## config.mk

```make
export PLATFORM = asap7
export DESIGN_NAME = heartbeat_peak_detect_flat
export DESIGN_NICKNAME = d
export VERILOG_FILES = /design/src/rtl/heartbeat_peak_detect_pkg.sv /design/src/rtl/heartbeat_peak_detect_if.sv /design/src/rtl/heartbeat_peak_detect_bpm_divider.sv /design/src/rtl/heartbeat_peak_detect.sv /design/src/flat_wrapper.sv
export SDC_FILE = /design/constraint.sdc
export NUM_CORES = 1
export LEC_CHECK = 0
export ABC_CLOCK_PERIOD_IN_PS = 380
export BUFFER_PORTS_ARGS = -buffer_cell BUFx2_ASAP7_75t_R
export CAP_MARGIN = 20
export CORE_AREA = 1 1 16 16.2
export CORNER = BC
export DETAILED_ROUTE_END_ITERATION = 8
export DIE_AREA = 0 0 17 17.2
export GPL_TIMING_DRIVEN = 0
export PLACE_DENSITY = 0.71
export SLEW_MARGIN = 10
export SYNTH_ARGS = -nofsm -noshare
export SYNTH_HDL_FRONTEND = slang
export SYNTH_SLANG_ARGS = --single-unit
```

## constraint.sdc

```tcl
# times in ps, capacitances in fF
create_clock -name clock -period 380 [get_ports clock]
set_input_delay 76 -clock clock [delete_from_list [all_inputs] [get_ports clock]]
set_output_delay 76 -clock clock [all_outputs]
set_load 2 [all_outputs]
```

## src/rtl/heartbeat_peak_detect_pkg.sv

```systemverilog
// Shared types and constants for the heartbeat peak detector and its BPM divider.
package heartbeat_peak_detect_pkg;

    localparam int IVL_W = 10;
    localparam int DVD_W = 16;
    localparam int BPM_W = 8;

    typedef enum logic [1:0] {
        ST_ARMED,
        ST_TRACK,
        ST_REFRACT
    } hb_state_e;

    // Samples-per-minute numerator: bpm = bpm_const(FS) / interval.
    function automatic logic [DVD_W-1:0] bpm_const(input int fs);
        return DVD_W'(60 * fs);
    endfunction

endpackage

```

## src/rtl/heartbeat_peak_detect_if.sv

```systemverilog
// Sample-in / beat-out bundle between the match filter, the detector and the display logic.
interface heartbeat_peak_detect_if #(
    parameter int DATA_W = 16
);
    import heartbeat_peak_detect_pkg::*;

    logic                     ready;
    logic signed [DATA_W-1:0] y;
    logic                     beat;
    logic [IVL_W-1:0]         interval;
    logic [BPM_W-1:0]         bpm;
    logic                     bpm_valid;
    logic signed [DATA_W-1:0] threshold;

    modport master (
        output ready, y,
        input  beat, interval, bpm, bpm_valid, threshold
    );

    modport slave (
        input  ready, y,
        output beat, interval, bpm, bpm_valid, threshold
    );

endinterface

```

## src/rtl/heartbeat_peak_detect_bpm_divider.sv

```systemverilog
// Iterative restoring divider, one quotient bit per clock, quotient saturated to BPM_W bits.
module bpm_divider
    import heartbeat_peak_detect_pkg::*;
(
    input  logic             clock,
    input  logic             reset,
    input  logic             start,
    input  logic [DVD_W-1:0] dividend,
    input  logic [IVL_W-1:0] divisor,
    output logic [BPM_W-1:0] quotient,
    output logic             done,
    output logic             busy
);

    localparam int                STEP_W    = $clog2(DVD_W);
    localparam logic [STEP_W-1:0] STEP_LAST = STEP_W'(DVD_W - 1);

    logic [IVL_W-1:0]  rem;
    logic [DVD_W-1:0]  q;
    logic [IVL_W-1:0]  dvs;
    logic [STEP_W-1:0] step;

    logic [IVL_W:0]    r_sh;
    logic [IVL_W:0]    r_nx;
    logic              ge;
    logic [DVD_W-1:0]  q_nx;

    // q starts as the dividend and fills with quotient bits from the bottom.
    always_comb begin
        r_sh = {rem, q[DVD_W-1]};
        ge   = (r_sh >= {1'b0, dvs});
        r_nx = ge ? (r_sh - {1'b0, dvs}) : r_sh;
        q_nx = {q[DVD_W-2:0], ge};
    end

    always_ff @(posedge clock) begin
        if (reset) begin
            busy     <= 1'b0;
            done     <= 1'b0;
            quotient <= '0;
            rem      <= '0;
            q        <= '0;
            dvs      <= '0;
            step     <= '0;
        end else begin
            done <= 1'b0;
            if (busy) begin
                rem  <= r_nx[IVL_W-1:0];
                q    <= q_nx;
                step <= step + 1'b1;
                if (step == STEP_LAST) begin
                    busy     <= 1'b0;
                    done     <= 1'b1;
                    step     <= '0;
                    quotient <= (|q_nx[DVD_W-1:BPM_W]) ? '1 : q_nx[BPM_W-1:0];
                end
            end else if (start) begin
                busy <= 1'b1;
                rem  <= '0;
                q    <= dividend;
                dvs  <= divisor;
                step <= '0;
            end
        end
    end

endmodule

```

## src/rtl/heartbeat_peak_detect.sv

```systemverilog
// Adaptive-threshold peak detector with refractory lockout, inter-beat interval and BPM output.
module heartbeat_peak_detect
    import heartbeat_peak_detect_pkg::*;
#(
    parameter int DATA_W      = 16,
    parameter int FS          = 250,
    parameter int REFRACT     = 50,
    parameter int MAX_GAP     = 500,
    parameter int DECAY_SHIFT = 6,
    parameter int MIN_THRESH  = 64
) (
    input  logic                   clock,
    input  logic                   reset,
    heartbeat_peak_detect_if.slave hb
);

    localparam int                       RC_W    = $clog2(REFRACT);
    localparam logic signed [DATA_W-1:0] THR_MIN = DATA_W'(MIN_THRESH);
    localparam logic [IVL_W-1:0]         GAP_MAX = IVL_W'(MAX_GAP);
    localparam logic [RC_W-1:0]          RC_LAST = RC_W'(REFRACT - 1);
    localparam logic [DVD_W-1:0]         BPM_K   = bpm_const(FS);

    hb_state_e state, state_nx;

    logic signed [DATA_W-1:0] env;
    logic signed [DATA_W-1:0] cand;
    logic signed [DATA_W-1:0] env_half;
    logic signed [DATA_W-1:0] env_dec;
    logic signed [DATA_W-1:0] thr_nx;
    logic [IVL_W-1:0]         cnt;
    logic [IVL_W-1:0]         cnt_n;
    logic                     timeout;
    logic [RC_W-1:0]          rc;
    logic                     have_prev;

    logic                     declare;
    logic                     cand_ld;

    logic                     div_start;
    logic                     div_done;
    logic                     div_busy;
    logic [BPM_W-1:0]         div_q;

    always_comb begin
        env_half = env >>> 1;
        env_dec  = env - (env >>> DECAY_SHIFT);
        thr_nx   = (env_half > THR_MIN) ? env_half : THR_MIN;
        cnt_n    = (cnt >= GAP_MAX - 1'b1) ? GAP_MAX : cnt + 1'b1;
        timeout  = (cnt_n == GAP_MAX);
    end

    always_ff @(posedge clock) begin
        if (reset) state <= ST_ARMED;
        else       state <= state_nx;
    end

    // The sample that falls below the candidate marks the previous sample as the peak.
    always_comb begin
        state_nx = state;
        declare  = 1'b0;
        cand_ld  = 1'b0;
        if (hb.ready) begin
            unique case (state)
                ST_ARMED: begin
                    if (hb.y > hb.threshold) begin
                        state_nx = ST_TRACK;
                        cand_ld  = 1'b1;
                    end
                end
                ST_TRACK: begin
                    if (hb.y >= cand) begin
                        cand_ld = 1'b1;
                    end else begin
                        declare  = 1'b1;
                        state_nx = ST_REFRACT;
                    end
                end
                ST_REFRACT: begin
                    if (rc == RC_LAST) state_nx = ST_ARMED;
                end
                default: state_nx = ST_ARMED;
            endcase
        end
    end

    // A beat landing on the timeout sample still arms the next interval.
    always_ff @(posedge clock) begin
        if (reset) begin
            env          <= '0;
            cand         <= '0;
            cnt          <= '0;
            rc           <= '0;
            have_prev    <= 1'b0;
            hb.beat      <= 1'b0;
            hb.interval  <= '0;
            hb.threshold <= THR_MIN;
        end else begin
            hb.beat <= declare;
            if (hb.ready) begin
                if (hb.y > env)
                    env <= hb.y;
                else if (!env[DATA_W-1] && env != '0)
                    env <= env_dec;
                hb.threshold <= thr_nx;
                cnt          <= declare ? '0 : cnt_n;
                if (timeout) have_prev <= 1'b0;
                if (cand_ld) cand <= hb.y;
                if (state == ST_REFRACT && rc != RC_LAST) rc <= rc + 1'b1;
                if (declare) begin
                    hb.interval <= cnt_n;
                    rc          <= '0;
                    have_prev   <= 1'b1;
                end
            end
        end
    end

    assign div_start = declare && have_prev && !timeout && !div_busy;

    bpm_divider u_div (
        .clock    (clock),
        .reset    (reset),
        .start    (div_start),
        .dividend (BPM_K),
        .divisor  (cnt_n),
        .quotient (div_q),
        .done     (div_done),
        .busy     (div_busy)
    );

    always_ff @(posedge clock) begin
        if (reset) begin
            hb.bpm       <= '0;
            hb.bpm_valid <= 1'b0;
        end else begin
            hb.bpm_valid <= div_done;
            if (div_done) hb.bpm <= div_q;
            if (hb.ready && timeout) hb.bpm <= '0;
        end
    end

endmodule
```

## src/flat_wrapper.sv

```systemverilog
// flat-port wrapper written by rule: the top's interface ports become plain ports
module heartbeat_peak_detect_flat import heartbeat_peak_detect_pkg::*;
#(
    parameter int DATA_W      = 16,
    parameter int FS          = 250,
    parameter int REFRACT     = 50,
    parameter int MAX_GAP     = 500,
    parameter int DECAY_SHIFT = 6,
    parameter int MIN_THRESH  = 64
)
  (clock, reset, hb_ready, hb_y, hb_beat, hb_interval, hb_bpm, hb_bpm_valid, hb_threshold);
  heartbeat_peak_detect_if #(.DATA_W(DATA_W)) hb_i ();
  input  logic clock;
  input  logic reset;
  input wire logic [$bits(hb_i.ready)-1:0] hb_ready;
  input wire logic [$bits(hb_i.y)-1:0] hb_y;
  output wire logic [$bits(hb_i.beat)-1:0] hb_beat;
  output wire logic [$bits(hb_i.interval)-1:0] hb_interval;
  output wire logic [$bits(hb_i.bpm)-1:0] hb_bpm;
  output wire logic [$bits(hb_i.bpm_valid)-1:0] hb_bpm_valid;
  output wire logic [$bits(hb_i.threshold)-1:0] hb_threshold;
  assign hb_i.ready = hb_ready;
  assign hb_i.y = hb_y;
  assign hb_beat = hb_i.beat;
  assign hb_interval = hb_i.interval;
  assign hb_bpm = hb_i.bpm;
  assign hb_bpm_valid = hb_i.bpm_valid;
  assign hb_threshold = hb_i.threshold;
  heartbeat_peak_detect #(.DATA_W(DATA_W), .FS(FS), .REFRACT(REFRACT), .MAX_GAP(MAX_GAP), .DECAY_SHIFT(DECAY_SHIFT), .MIN_THRESH(MIN_THRESH)) u_core (.clock(clock), .reset(reset), .hb(hb_i));
endmodule
```

# Word-level counts from Yosys, hierarchy flattened
# Cells that the tools add are included.
# totals
input_bits	19
word_cells	98
output_inout_bits	36
ff_bits	137
# classes
order_cmp	6
bitwise	1
n_addsub	5
muxes	33
eq_ne	9
reduce_logical	26
# op_table
op	n
16-bit 2-to-1 mux	5
10-bit 2-to-1 mux	5
16-bit > comparator	2
16-bit >= comparator	1
16-bit nonzero test	1
16-bit by 10-bit subtractor with 16-bit output	1
15-bit by 8-bit > comparator with 1-bit output (second input constant)	1
2-bit AND reduction	7
1-bit 2-to-1 mux	12
4-bit 2-to-1 mux	3
6-bit 2-to-1 mux	2
11-bit by 10-bit >= comparator with 1-bit output	1
10-bit by 1-bit adder with 10-bit output (second input constant)	1
10-bit by 9-bit == test with 1-bit output (second input constant)	1
10-bit by 9-bit >= comparator with 1-bit output (second input constant)	1
10-bit subtractor	1
8-bit 2-to-1 mux	1
2-bit nonzero test	4
8-bit OR reduction	1
6-bit by 1-bit adder with 6-bit output (second input constant)	1
6-bit == test (second input constant)	1
1-bit logical AND	6
2-bit 2-to-1 mux	3
6-bit inequality test (second input constant)	1
other kinds (13)	17

# Depth between registers and ports, before layout
# Gate-level depths: netlist (run 1).
# logic_depth
word_depth	9
ltp_mapped	13
depth_no_buf	12

# By module
# From an unflattened synthesis (run 1), not the netlist that was laid out.
# unflattened
cells_unflattened	1001
area_unflattened_um2	127.050
# modules_own_cells
mod	seq_area_each_um2	area_each_um2	instances	cells_per_inst
heartbeat_peak_detect	24.203	84.914	1	686
bpm_divider	14.580	42.136	1	315

# Worst setup path before layout (run 1)
# No wires, ideal clock.
# synth_timing
path_kind	reg2reg
startpoint	reg u_core.u_div.dvs[0]
endpoint	reg u_core.u_div.rem[4]
arrival_ps	292.2
synth_period_minus_slack_ps	305.4
setup_time_ps	13.2
path_stages_with_launch	14
slack_ps	74.6
path_buffers	1
required_time_ps	366.8
cell_sequence	DFFHQNx1 INVx1 AND2x2 FAx1 INVx1 FAx1 MAJx2 AO221x1 OA211x2 OR4x1 BUFx3 AND2x2 XNOR2x2 OAI22x1
# synth_via
elab_chain_len	3
elab_cells_between_ends	4
classes_between	1 x add/sub; 1 x order compare; 2 x mux
# synth_lines
element	line_no	rtl
start: declaration	heartbeat_peak_detect_bpm_divider.sv:20	logic [IVL_W-1:0] dvs;
start signal: assignment	heartbeat_peak_detect_bpm_divider.sv:61	dvs <= divisor;
10-bit subtractor or 11-bit by 10-bit >= comparator with 1-bit output (tied branches)	heartbeat_peak_detect_bpm_divider.sv:32, heartbeat_peak_detect_bpm_divider.sv:31	
10-bit 2-to-1 mux (*)	heartbeat_peak_detect_bpm_divider.sv:32	r_nx = ge ? (r_sh - {1'b0, dvs}) : r_sh;
10-bit 2-to-1 mux (*)	heartbeat_peak_detect_bpm_divider.sv:47	if (busy) begin
end signal: assignment	heartbeat_peak_detect_bpm_divider.sv:48	rem <= r_nx[IVL_W-1:0];
end: declaration	heartbeat_peak_detect_bpm_divider.sv:18	logic [IVL_W-1:0] rem;
# Every way passes the cells marked *; elsewhere a longest branch is shown, timed or not.
# A chain may end at the register's enable or synchronous reset.

# Worst setup path in the final report (run 1)
# Ends and elaborated chain as after synthesis.

==> results of run 1 <==
layer usage:
metal | part of all wire (%) | vias up | GRT usage (%)
M7 | 0 | - | 0
M6 | 0 | 0 | 0
M2 | 40 | 4792 | 24.69
M4 | 7.7 | 49 | 2.516
M1 | - | 3413 | -
M5 | 1.9 | 0 | 2.226
M3 | 51 | 412 | 21.66
through the flow:
| step | power (W) | hold WS, ps | setup slack (ps) |
|---|---|---|---|
| 2_1_floorplan | 0.001048 | 34.31 | 74.62 |
| 3_3_place_gp | 0.001099 | 35.09 | 54.07 |
| 3_5_place_dp | 0.001099 | 35.19 | 53.07 |
| 4_1_cts | 0.001686 | 33.40 | 50.64 |
| 5_1_grt | 0.001726 | 32.03 | 37.94 |
| 6_report | 0.001686 | 33.81 | 50.33 |
logic make-up (layout without fill, tap and decap cells):
group / Yosys count / count (layout)
xor gates and xnor gates: 61 / 61
DFF: 132 / 132
other: 1 / 3
adders and majority gates: 22 / 22
and+or+nand+nor: 268 / 268
buffers and inverters: 202 / 270
AOI/OAI and AO/OA: 268 / 268
synth_stat cells (all sizes together), types with 3 or more instances:
cell type | number | area, um2
DFFHQN | 132 | 38.49
INV | 118 | 5.190
BUF | 84 | 7.246
OA211 | 67 | 7.815
NAND2 | 54 | 4.724
AND3 | 47 | 4.126
OA21 | 42 | 4.287
AND2 | 39 | 3.412
AO21 | 39 | 3.412
OR3 | 33 | 2.887
XOR2 | 32 | 5.161
XNOR2 | 29 | 4.651
OR2 | 28 | 2.449
NOR2 | 27 | 2.420
AND4 | 22 | 2.245
OAI22 | 20 | 2.916
MAJ | 18 | 2.362
OAI21 | 18 | 2.100
AO221 | 16 | 2.333
AOI22 | 16 | 2.333
AO22 | 15 | 1.997
AOI211 | 12 | 2.100
AOI21 | 7 | 0.8165
OR4 | 6 | 0.6124
AND5 | 4 | 0.4666
FA | 4 | 0.8165
AO222 | 3 | 0.5249
AOI221 | 3 | 0.6124
NAND3 | 3 | 0.6124
OR5 | 3 | 0.3499
worst reg2reg max path, stage by stage (launching register included):
cell and delay (ps):
DFFHQNx1 40, INVx1 11, AND2x2 17, FAx1 13, INVx1 17, FAx1 24
MAJx2 27, AO221x1 25, OA211x2 29, OR4x1 38, BUFx3 27, AND2x2 21
XNOR2x2 19, OAI22x1 10
registers in the layout (all words and copies together), names as in the netlist, 2 cells and up:
name / count
u_core.u_div.rem: 10
u_core.u_div.step: 4
u_core.u_div.q: 16
u_core.rc: 6
u_core.state: 2
u_core.hb.bpm: 8
u_core.u_div.quotient: 8
u_core.hb.threshold: 14
u_core.cand: 16
u_core.u_div.dvs: 9
u_core.cnt: 9
u_core.env: 16
u_core.hb.interval: 9
path summary, 6_finish.rpt:
| check | from | end | slack (ps) |
|---|---|---|---|
| min | hb_y[11] | u_core.cand[11]$_SDFFE_PP0P_ | 34 |
| min reg2reg | u_core.hb.interval[4]$_SDFFE_PP0P_ | u_core.hb.interval[4]$_SDFFE_PP0P_ | 35 |
| max | u_core.u_div.dvs[0]$_SDFFE_PP0P_ | u_core.u_div.rem[4]$_SDFFE_PP0P_ | 50 |
| max reg2reg | u_core.u_div.dvs[0]$_SDFFE_PP0P_ | u_core.u_div.rem[4]$_SDFFE_PP0P_ | 50 |
power by group:
group          switching [W]  total (W)  internal, W
Combinational       0.000237   0.000500     0.000263
Sequential         0.0000245   0.000586     0.000561
Clock               0.000305   0.000600     0.000295
layout make-up:
class / instances / area share, %
multi-input cells: 619 / 52.37
flip-flops and latches: 132 / 28.54
plain buffers: 84 / 5.374
inverters: 118 / 3.849
clock inverters: 15 / 2.898
clock buffers: 17 / 2.498
well taps: 112 / 2.422
repair buffers: 36 / 1.946
tie cells: 3 / 0.09731
==> results.toml, run 1 <==
[run_status]
status = "finished, final reports clean"

[cts]
insertion_delay_ps = 66
hold_buffers = 0
postCtsSetupRepairBufs = 0
clk_pin_slew_ps = 15
htreeDepth = 4
cts_sinks = 132
clockBufferDepth = 2
cts-root-buf = "BUFx4"
cts_resized = 0
cts_tree = "built"
cts_buffers = 17

[logic_synthesis]
synth_cell_types = 49
synthAdderAreaFrac_pct = 2.614
yosysWarnings = 1
async_flop_share_pct = 0
synth_seq_cells = 132
synth_xor_area_share_pct = 8.070
syn_inst = 954
yosys.area_share.simple_pct = 20.25
synth_seq_area_share_pct = 31.65
synth_comb_area_leader = "compound AO/OA/AOI/OAI gates"
netlist_area_um2 = 121.6
syn_avg_cell_area_um2 = 0.1275
synth-compound-area-share_pct = 27.15
ys.flop_type = "DFFHQNx1"

[timing]
slew_viol_final = 0
fmax_ghz = 3.033
tightest_slew_ps = 61.77
rsz0062_at_grt = "false"
slew_headroom_pct = 80.70
hold_viol = 0
period_share_pct = 86.76
setup_viol = 0
finalCriticalPeriod_ps = 329.7
fin_tns_setup_ps = 0
skew_ps = 5.440

[worst_setup_path]
cp_num_buf_inv = 3
critPathCaptureType = "flip-flop"
critical_path.top_delay_family = "simple AND/OR/NAND/NOR gates"
start_kind = "flip-flop"
worst_ep_required_time_ps = 429
worstPathMaxFanout = 10
path_cells = "INVx1 > AND2x2 > FAx1 > INVx1 > FAx1 > MAJx2 > AO221x1 > OA211x2 > OR4x1 > BUFx3 > AND2x2 > XNOR2x2 > OAI22x1"
worst_path_max_delay_cell = "DFFHQNx1"
crit_type = "flip-flop to flip-flop"
ff2ff_path_depth = 13
cp_num_cells = 13
arrival_ps = 379
slowest_delay_ps = 40

[finish]
fin_util_pct = 59.62
nets = 1034
final_common_cell = "DFFHQNx1"
design_area_um2 = 134.9
fillers = 1193
final_cell_mix = "DFFHQNx1, INVx1, BUFx2, OA211x2, NAND2x1"
antenna_cells = 0
seqCellArea_um2 = 38.49
instances_no_fill = 1136
drive_above_1_share_pct = 41.31
multi_input_area_um2 = 70.63
area_delta_synth_final_pct = 10.90

[floorplanning]
io_pins = 55
die_area_um2 = 292.4
initial_core_util_pct = 53.76
die_height_um = 17.20
die_w_um = 17
row_count = 56
coreArea_um2 = 226.2

[detailed_routing]
drt_pass1_iterations = 4
post_drt_wl_per_cell_um = 2.208
m3_length_um = 1271
vias = 8666
m4_length_um = 193
m2_length_um = 994
final_antenna_net_count = 0
totalWireLength_um = 2508
via_per_inst = 7.629
drtIter0Drc = 252
route.detailed.drc = 0

[global_route]
grt_pass1_vias = 7999
grt_usage_pct = 10.51
grt_pass1_wl_um = 3982
grt_max_degree = 18
overflow = 0

[placement]
dpl_cell_area_um2 = 127.6
place_congestion = 0.5841
dp_cells = 1104
numPortBuffers = 36
dpl.hpwl_um = 1855

[worst_hold_path]
hold_class = "input pin to flip-flop"
hold-path-cell-count = 2

[run]
drv_cap = 0

[power_and_ir_drop]
peakVddDrop_v = 0.004221
p_per_area_nw_per_um2 = 12500
power.leakage_nw = 90.25
Power figures use the tool's default switching activity.
==> run 2: changes to the inputs <==
- ABC_AREA: not set -> 0
- MAX_ROUTING_LAYER: not set -> M5
==> run 2 against run 1 <==
Cell area unchanged. Die area unchanged. Global-route usage rose by 3.2 points. Worst setup slack gained 0.82 ps. Sequential share of layout area unchanged. Final cell count is the same. Fmax increased by 0.25%. Non-clock buffer count stayed put. Clock power barely moved. Critical endpoint unchanged. Largest power group unchanged.
==> results.toml, run 2 (synthesis results as in run 1) <==
[placement]
place_congestion = 0.6436
numPortBuffers = 36
dpl.hpwl_um = 1855

[worst_setup_path]
start_kind = "flip-flop"
slowest_delay_ps = 40
worstSetupStartpoint = "u_core.u_div.dvs[0]$_SDFFE_PP0P_"
r2r_start = "u_core.u_div.dvs[0]$_SDFFE_PP0P_"
crit_end = "u_core.u_div.rem[4]$_SDFFE_PP0P_"
ff2ff_path_depth = 13
cp_num_buf_inv = 3
arrival_ps = 377
path_cells = "INVx1 > AND2x2 > FAx1 > INVx1 > FAx1 > MAJx2 > AO221x1 > OA211x2 > OR4x1 > BUFx3 > AND2x2 > XNOR2x2 > OAI22x1"
crit_type = "flip-flop to flip-flop"
worst_path_max_delay_cell = "DFFHQNx1"
critical_path.top_delay_family = "simple AND/OR/NAND/NOR gates"
rr_endpoint = "u_core.u_div.rem[4]$_SDFFE_PP0P_"
cp_num_cells = 13
critPathCaptureType = "flip-flop"
reg2reg_setup_slack_ps = 51
worst_ep_required_time_ps = 428
worstPathMaxFanout = 10

[finish]
fillers = 1193
nets = 1034
final_common_cell = "DFFHQNx1"
fin_util_pct = 59.62
largestRegisters = "u_core.cand: 16 flops, u_core.env: 16 flops, u_core.u_div.q: 16 flops"
antenna_cells = 0
drive_above_1_share_pct = 41.31
final_cell_mix = "DFFHQNx1, INVx1, BUFx2, OA211x2, NAND2x1"
area_delta_synth_final_pct = 10.90

[cts]
postCtsSetupRepairBufs = 0
hold_buffers = 0
clk_pin_slew_ps = 15
cts-root-buf = "BUFx4"
insertion_delay_ps = 65
htreeDepth = 4
cts_tree = "built"
clockBufferDepth = 2
cts_sinks = 132
cts_resized = 0
cts_buffers = 17

[power_and_ir_drop]
power.leakage_nw = 90.25
power_w = 0.001685
p_clk_share_pct = 35.6
power.share.combinational_pct = 29.7
peakVddDrop_v = 0.004194
p_seq_share_pct = 34.8
p_int_w = 0.001119
switching_share_pct = 33.55
p_per_area_nw_per_um2 = 12490
switchingPower_w = 0.0005653

[timing]
finalCriticalPeriod_ps = 328.9
setup_viol = 0
rsz0062_at_grt = "false"
period_share_pct = 86.54
hold_viol = 0
skew_ps = 5.390
fin_tns_setup_ps = 0
slew_headroom_pct = 80.62
fmax_ghz = 3.041
tightest_slew_ps = 62.03
slew_viol_final = 0

[global_route]
grt_pass1_vias = 8000
grt_max_degree = 18
grt_pass1_wl_um = 3980
grt_usage_pct = 13.67
overflow = 0

[detailed_routing]
route.detailed.drc = 0
via_per_inst = 7.588
post_drt_wl_per_cell_um = 2.192
totalWireLength_um = 2490
vias = 8620
final_antenna_net_count = 0
drtIter0Drc = 286
drt_pass1_iterations = 4

[floorplanning]
coreArea_um2 = 226.2
die_height_um = 17.20
die_w_um = 17
io_pins = 55
die_area_um2 = 292.4
row_count = 56
initial_core_util_pct = 53.76

[run]
drv_cap = 0

[run_status]
status = "finished, final reports clean"

[worst_hold_path]
hold_class = "input pin to flip-flop"
-- run 2: layer usage --
metal	track usage [%]	up-vias	wire (um)
M7	-	-	0
M6	-	0	0
M5	2.185	0	44
M4	2.162	48	175
M3	21.76	414	1266
M2	24.87	4745	1003
M1	-	3413	-
-- run 2: power by group through the flow --
stage / sequential, W / clock, W / combinational [W]
6_report: 0.000586 / 0.000599 / 0.000500
4_1_cts: 0.000586 / 0.000601 / 0.000498
5_1_grt: 0.000587 / 0.000620 / 0.000518
3_5_place_dp: 0.000603 / 0 / 0.000496
3_3_place_gp: 0.000603 / 0 / 0.000496
2_1_floorplan: 0.000600 / 0 / 0.000448
-- run 2: worst min-delay path by stage --
stage	startpoint	endpoint	slack (ps)	cells past startpoint
floorplan	u_core.hb.interval[2]$_SDFFE_PP0P_	u_core.hb.interval[2]$_SDFFE_PP0P_	34	1
global placement	u_core.hb.interval[4]$_SDFFE_PP0P_	u_core.hb.interval[4]$_SDFFE_PP0P_	35	1
detailed placement	u_core.hb.interval[4]$_SDFFE_PP0P_	u_core.hb.interval[4]$_SDFFE_PP0P_	35	1
CTS	hb_y[8]	u_core.cand[8]$_SDFFE_PP0P_	33	2
global route	hb_y[7]	u_core.cand[7]$_SDFFE_PP0P_	32	2
finish	hb_y[11]	u_core.cand[11]$_SDFFE_PP0P_	35	2
-- run 2: layout make-up --
cell class / count / area [um2] / share of cell area (%)
flip-flops and latches: 132 / 38.49 / 28.54
clock buffers: 17 / 3.368 / 2.498
inverters: 118 / 5.190 / 3.849
plain buffers: 84 / 7.246 / 5.374
tie cells: 3 / 0.1312 / 0.09731
multi-input cells: 619 / 70.63 / 52.37
clock inverters: 15 / 3.907 / 2.898
repair buffers: 36 / 2.624 / 1.946
well taps: 112 / 3.266 / 2.422
-- run 2: metrics by stage --
stage / hold WS, ps / cells / setup slack (ps) / instance area, um2
floorplan: 34.31 / 956 / 74.62 / 121.7
global placement: 35.09 / 1104 / 53.99 / 127.6
detailed placement: 35.20 / 1104 / 52.98 / 127.6
CTS: 33.35 / 1136 / 50.54 / 134.9
global route: 32.33 / 1136 / 37.92 / 134.9
finish: 34.84 / 1136 / 51.15 / 134.9
==> run 3: changes to the inputs <==
- ABC_AREA: 0 -> not set
- CTS_BUF_LIST: not set -> BUFx2_ASAP7_75t_R BUFx4_ASAP7_75t_R BUFx8_ASAP7_75t_R
- MAX_ROUTING_LAYER: M5 -> not set
==> run 3 against run 2 <==
Utilization fell by 0.21 points. Critical path depth did not move. First-iteration DRC count fell by 3.8%. Wire length rose by 0.12%. Final cell count did not move. Worst setup slack got worse by 1.4 ps. Cell area fell by 0.35%. Critical path type unchanged. Sequential share of layout area rose by 0.099 points.
==> results.toml, run 3 (synthesis results as in run 1) <==
[run_status]
status = "finished, final reports clean"

[floorplanning]
die_area_um2 = 292.4
coreArea_um2 = 226.2
die_w_um = 17
row_count = 56
die_height_um = 17.20
io_pins = 55
initial_core_util_pct = 53.76

[finish]
nets = 1034
fillers = 1196
largestRegisters = "u_core.cand: 16 flops, u_core.env: 16 flops, u_core.u_div.q: 16 flops"
final_cell_mix = "DFFHQNx1, INVx1, BUFx2, OA211x2, NAND2x1"
final_common_cell = "DFFHQNx1"
instances_no_fill = 1136
drive_above_1_share_pct = 41.31
antenna_cells = 0
area_delta_synth_final_pct = 10.52

[run]
drv_cap = 0

[global_route]
overflow = 0
grt.m2_usage_pct = 24.72
grt_pass1_vias = 7968
grtUsagem3_pct = 21.56
grt_max_degree = 18
top_usage_layer = "M2"
grt_pass1_wl_um = 3974
m4_usage_pct = 2.516
grt_usage_pct = 10.49

[detailed_routing]
drt_pass1_iterations = 4
m4_length_um = 192
vias = 8664
m2_length_um = 988
totalWireLength_um = 2493
via_per_inst = 7.627
post_drt_wl_per_cell_um = 2.195
final_antenna_net_count = 0
drtIter0Drc = 275
m3_length_um = 1263
route.detailed.drc = 0

[timing]
slew_viol_final = 0
setup_viol = 0
finalCriticalPeriod_ps = 330.3
fin_tns_setup_ps = 0
skew_ps = 5.830
slew_headroom_pct = 80.80
fmax_ghz = 3.028
period_share_pct = 86.92
tightest_slew_ps = 61.43
rsz0062_at_grt = "false"
hold_viol = 0

[cts]
hold_buffers = 0
cts_sinks = 132
htreeDepth = 4
clk_pin_slew_ps = 15
postCtsSetupRepairBufs = 0
clockBufferDepth = 2
cts_buffers = 17
cts-root-buf = "BUFx4"
insertion_delay_ps = 62
cts_tree = "built"
cts_resized = 0

[worst_setup_path]
worstPathMaxFanout = 10
arrival_ps = 375
slowest_delay_ps = 41
critical_path.top_delay_family = "simple AND/OR/NAND/NOR gates"
path_cells = "INVx1 > AND2x2 > FAx1 > INVx1 > FAx1 > MAJx2 > AO221x1 > OA211x2 > OR4x1 > BUFx3 > AND2x2 > XNOR2x2 > OAI22x1"
critPathCaptureType = "flip-flop"
start_kind = "flip-flop"
worst_path_max_delay_cell = "DFFHQNx1"
worst_ep_required_time_ps = 425
cp_num_buf_inv = 3
crit_type = "flip-flop to flip-flop"

[power_and_ir_drop]
peakVddDrop_v = 0.003643
switching_share_pct = 34.17
p_per_area_nw_per_um2 = 12070
p_clk_share_pct = 33.1
power.share.combinational_pct = 30.8
p_int_w = 0.001068
switchingPower_w = 0.0005544
power.leakage_nw = 89.55
p_seq_share_pct = 36.1

[worst_hold_path]
hold_class = "flip-flop to flip-flop"

[placement]
numPortBuffers = 36
place_congestion = 0.5841
dpl.hpwl_um = 1855
dp_cells = 1104
-- run 3: final cells by class --
type,count,area [um2],area share (%)
tie,3,0.1312,0.09765
sequential,132,38.49,28.64
inverter,118,5.190,3.862
timing repair buffer,36,2.624,1.953
buffer,84,7.246,5.392
clock inverter,15,3.907,2.908
tap,112,3.266,2.430
clock buffer,17,2.901,2.159
multi-input combinational,619,70.63,52.55
-- run 3: worst paths after layout --
check	end	depth (start not counted)	slack (ps)	from
min	u_core.hb.interval[4]$_SDFFE_PP0P_	1	35	u_core.hb.interval[4]$_SDFFE_PP0P_
max reg2reg	u_core.u_div.rem[4]$_SDFFE_PP0P_	13	50	u_core.u_div.dvs[0]$_SDFFE_PP0P_
max	u_core.u_div.rem[4]$_SDFFE_PP0P_	13	50	u_core.u_div.dvs[0]$_SDFFE_PP0P_
min reg2reg	u_core.hb.interval[4]$_SDFFE_PP0P_	1	35	u_core.hb.interval[4]$_SDFFE_PP0P_
-- run 3: power by group through the flow --
stage	logic, W	registers (W)	clock network (W)
2_1_floorplan	0.000448	0.000600	0
3_3_place_gp	0.000496	0.000603	0
3_5_place_dp	0.000496	0.000603	0
4_1_cts	0.000498	0.000585	0.000541
5_1_grt	0.000518	0.000586	0.000559
6_report	0.000500	0.000585	0.000538
-- run 3: routing by layer --
| layer | share of wire, % | vias to the layer above |
|---|---|---|
| M4 | 7.7 | 50 |
| M5 | 1.9 | 0 |
| M3 | 51 | 403 |
| M2 | 40 | 4798 |
| M7 | 0 | - |
| M6 | 0 | 0 |
| M1 | - | 3413 |
-- run 3: metrics by stage --
| step | utilization (%) | worst slack, ps | hold WS (ps) | total power [W] | area, um2 |
|---|---|---|---|---|---|
| floorplan | - | 74.62 | 34.31 | 0.001048 | 121.7 |
| global placement | 56.41 | 54.07 | 35.09 | 0.001099 | 127.6 |
| detailed placement | 56.41 | 53.07 | 35.19 | 0.001099 | 127.6 |
| CTS | 59.42 | 49.93 | 35.33 | 0.001624 | 134.4 |
| global route | 59.42 | 37.63 | 34.38 | 0.001663 | 134.4 |
| finish | 59.42 | 49.72 | 34.98 | 0.001622 | 134.4 |
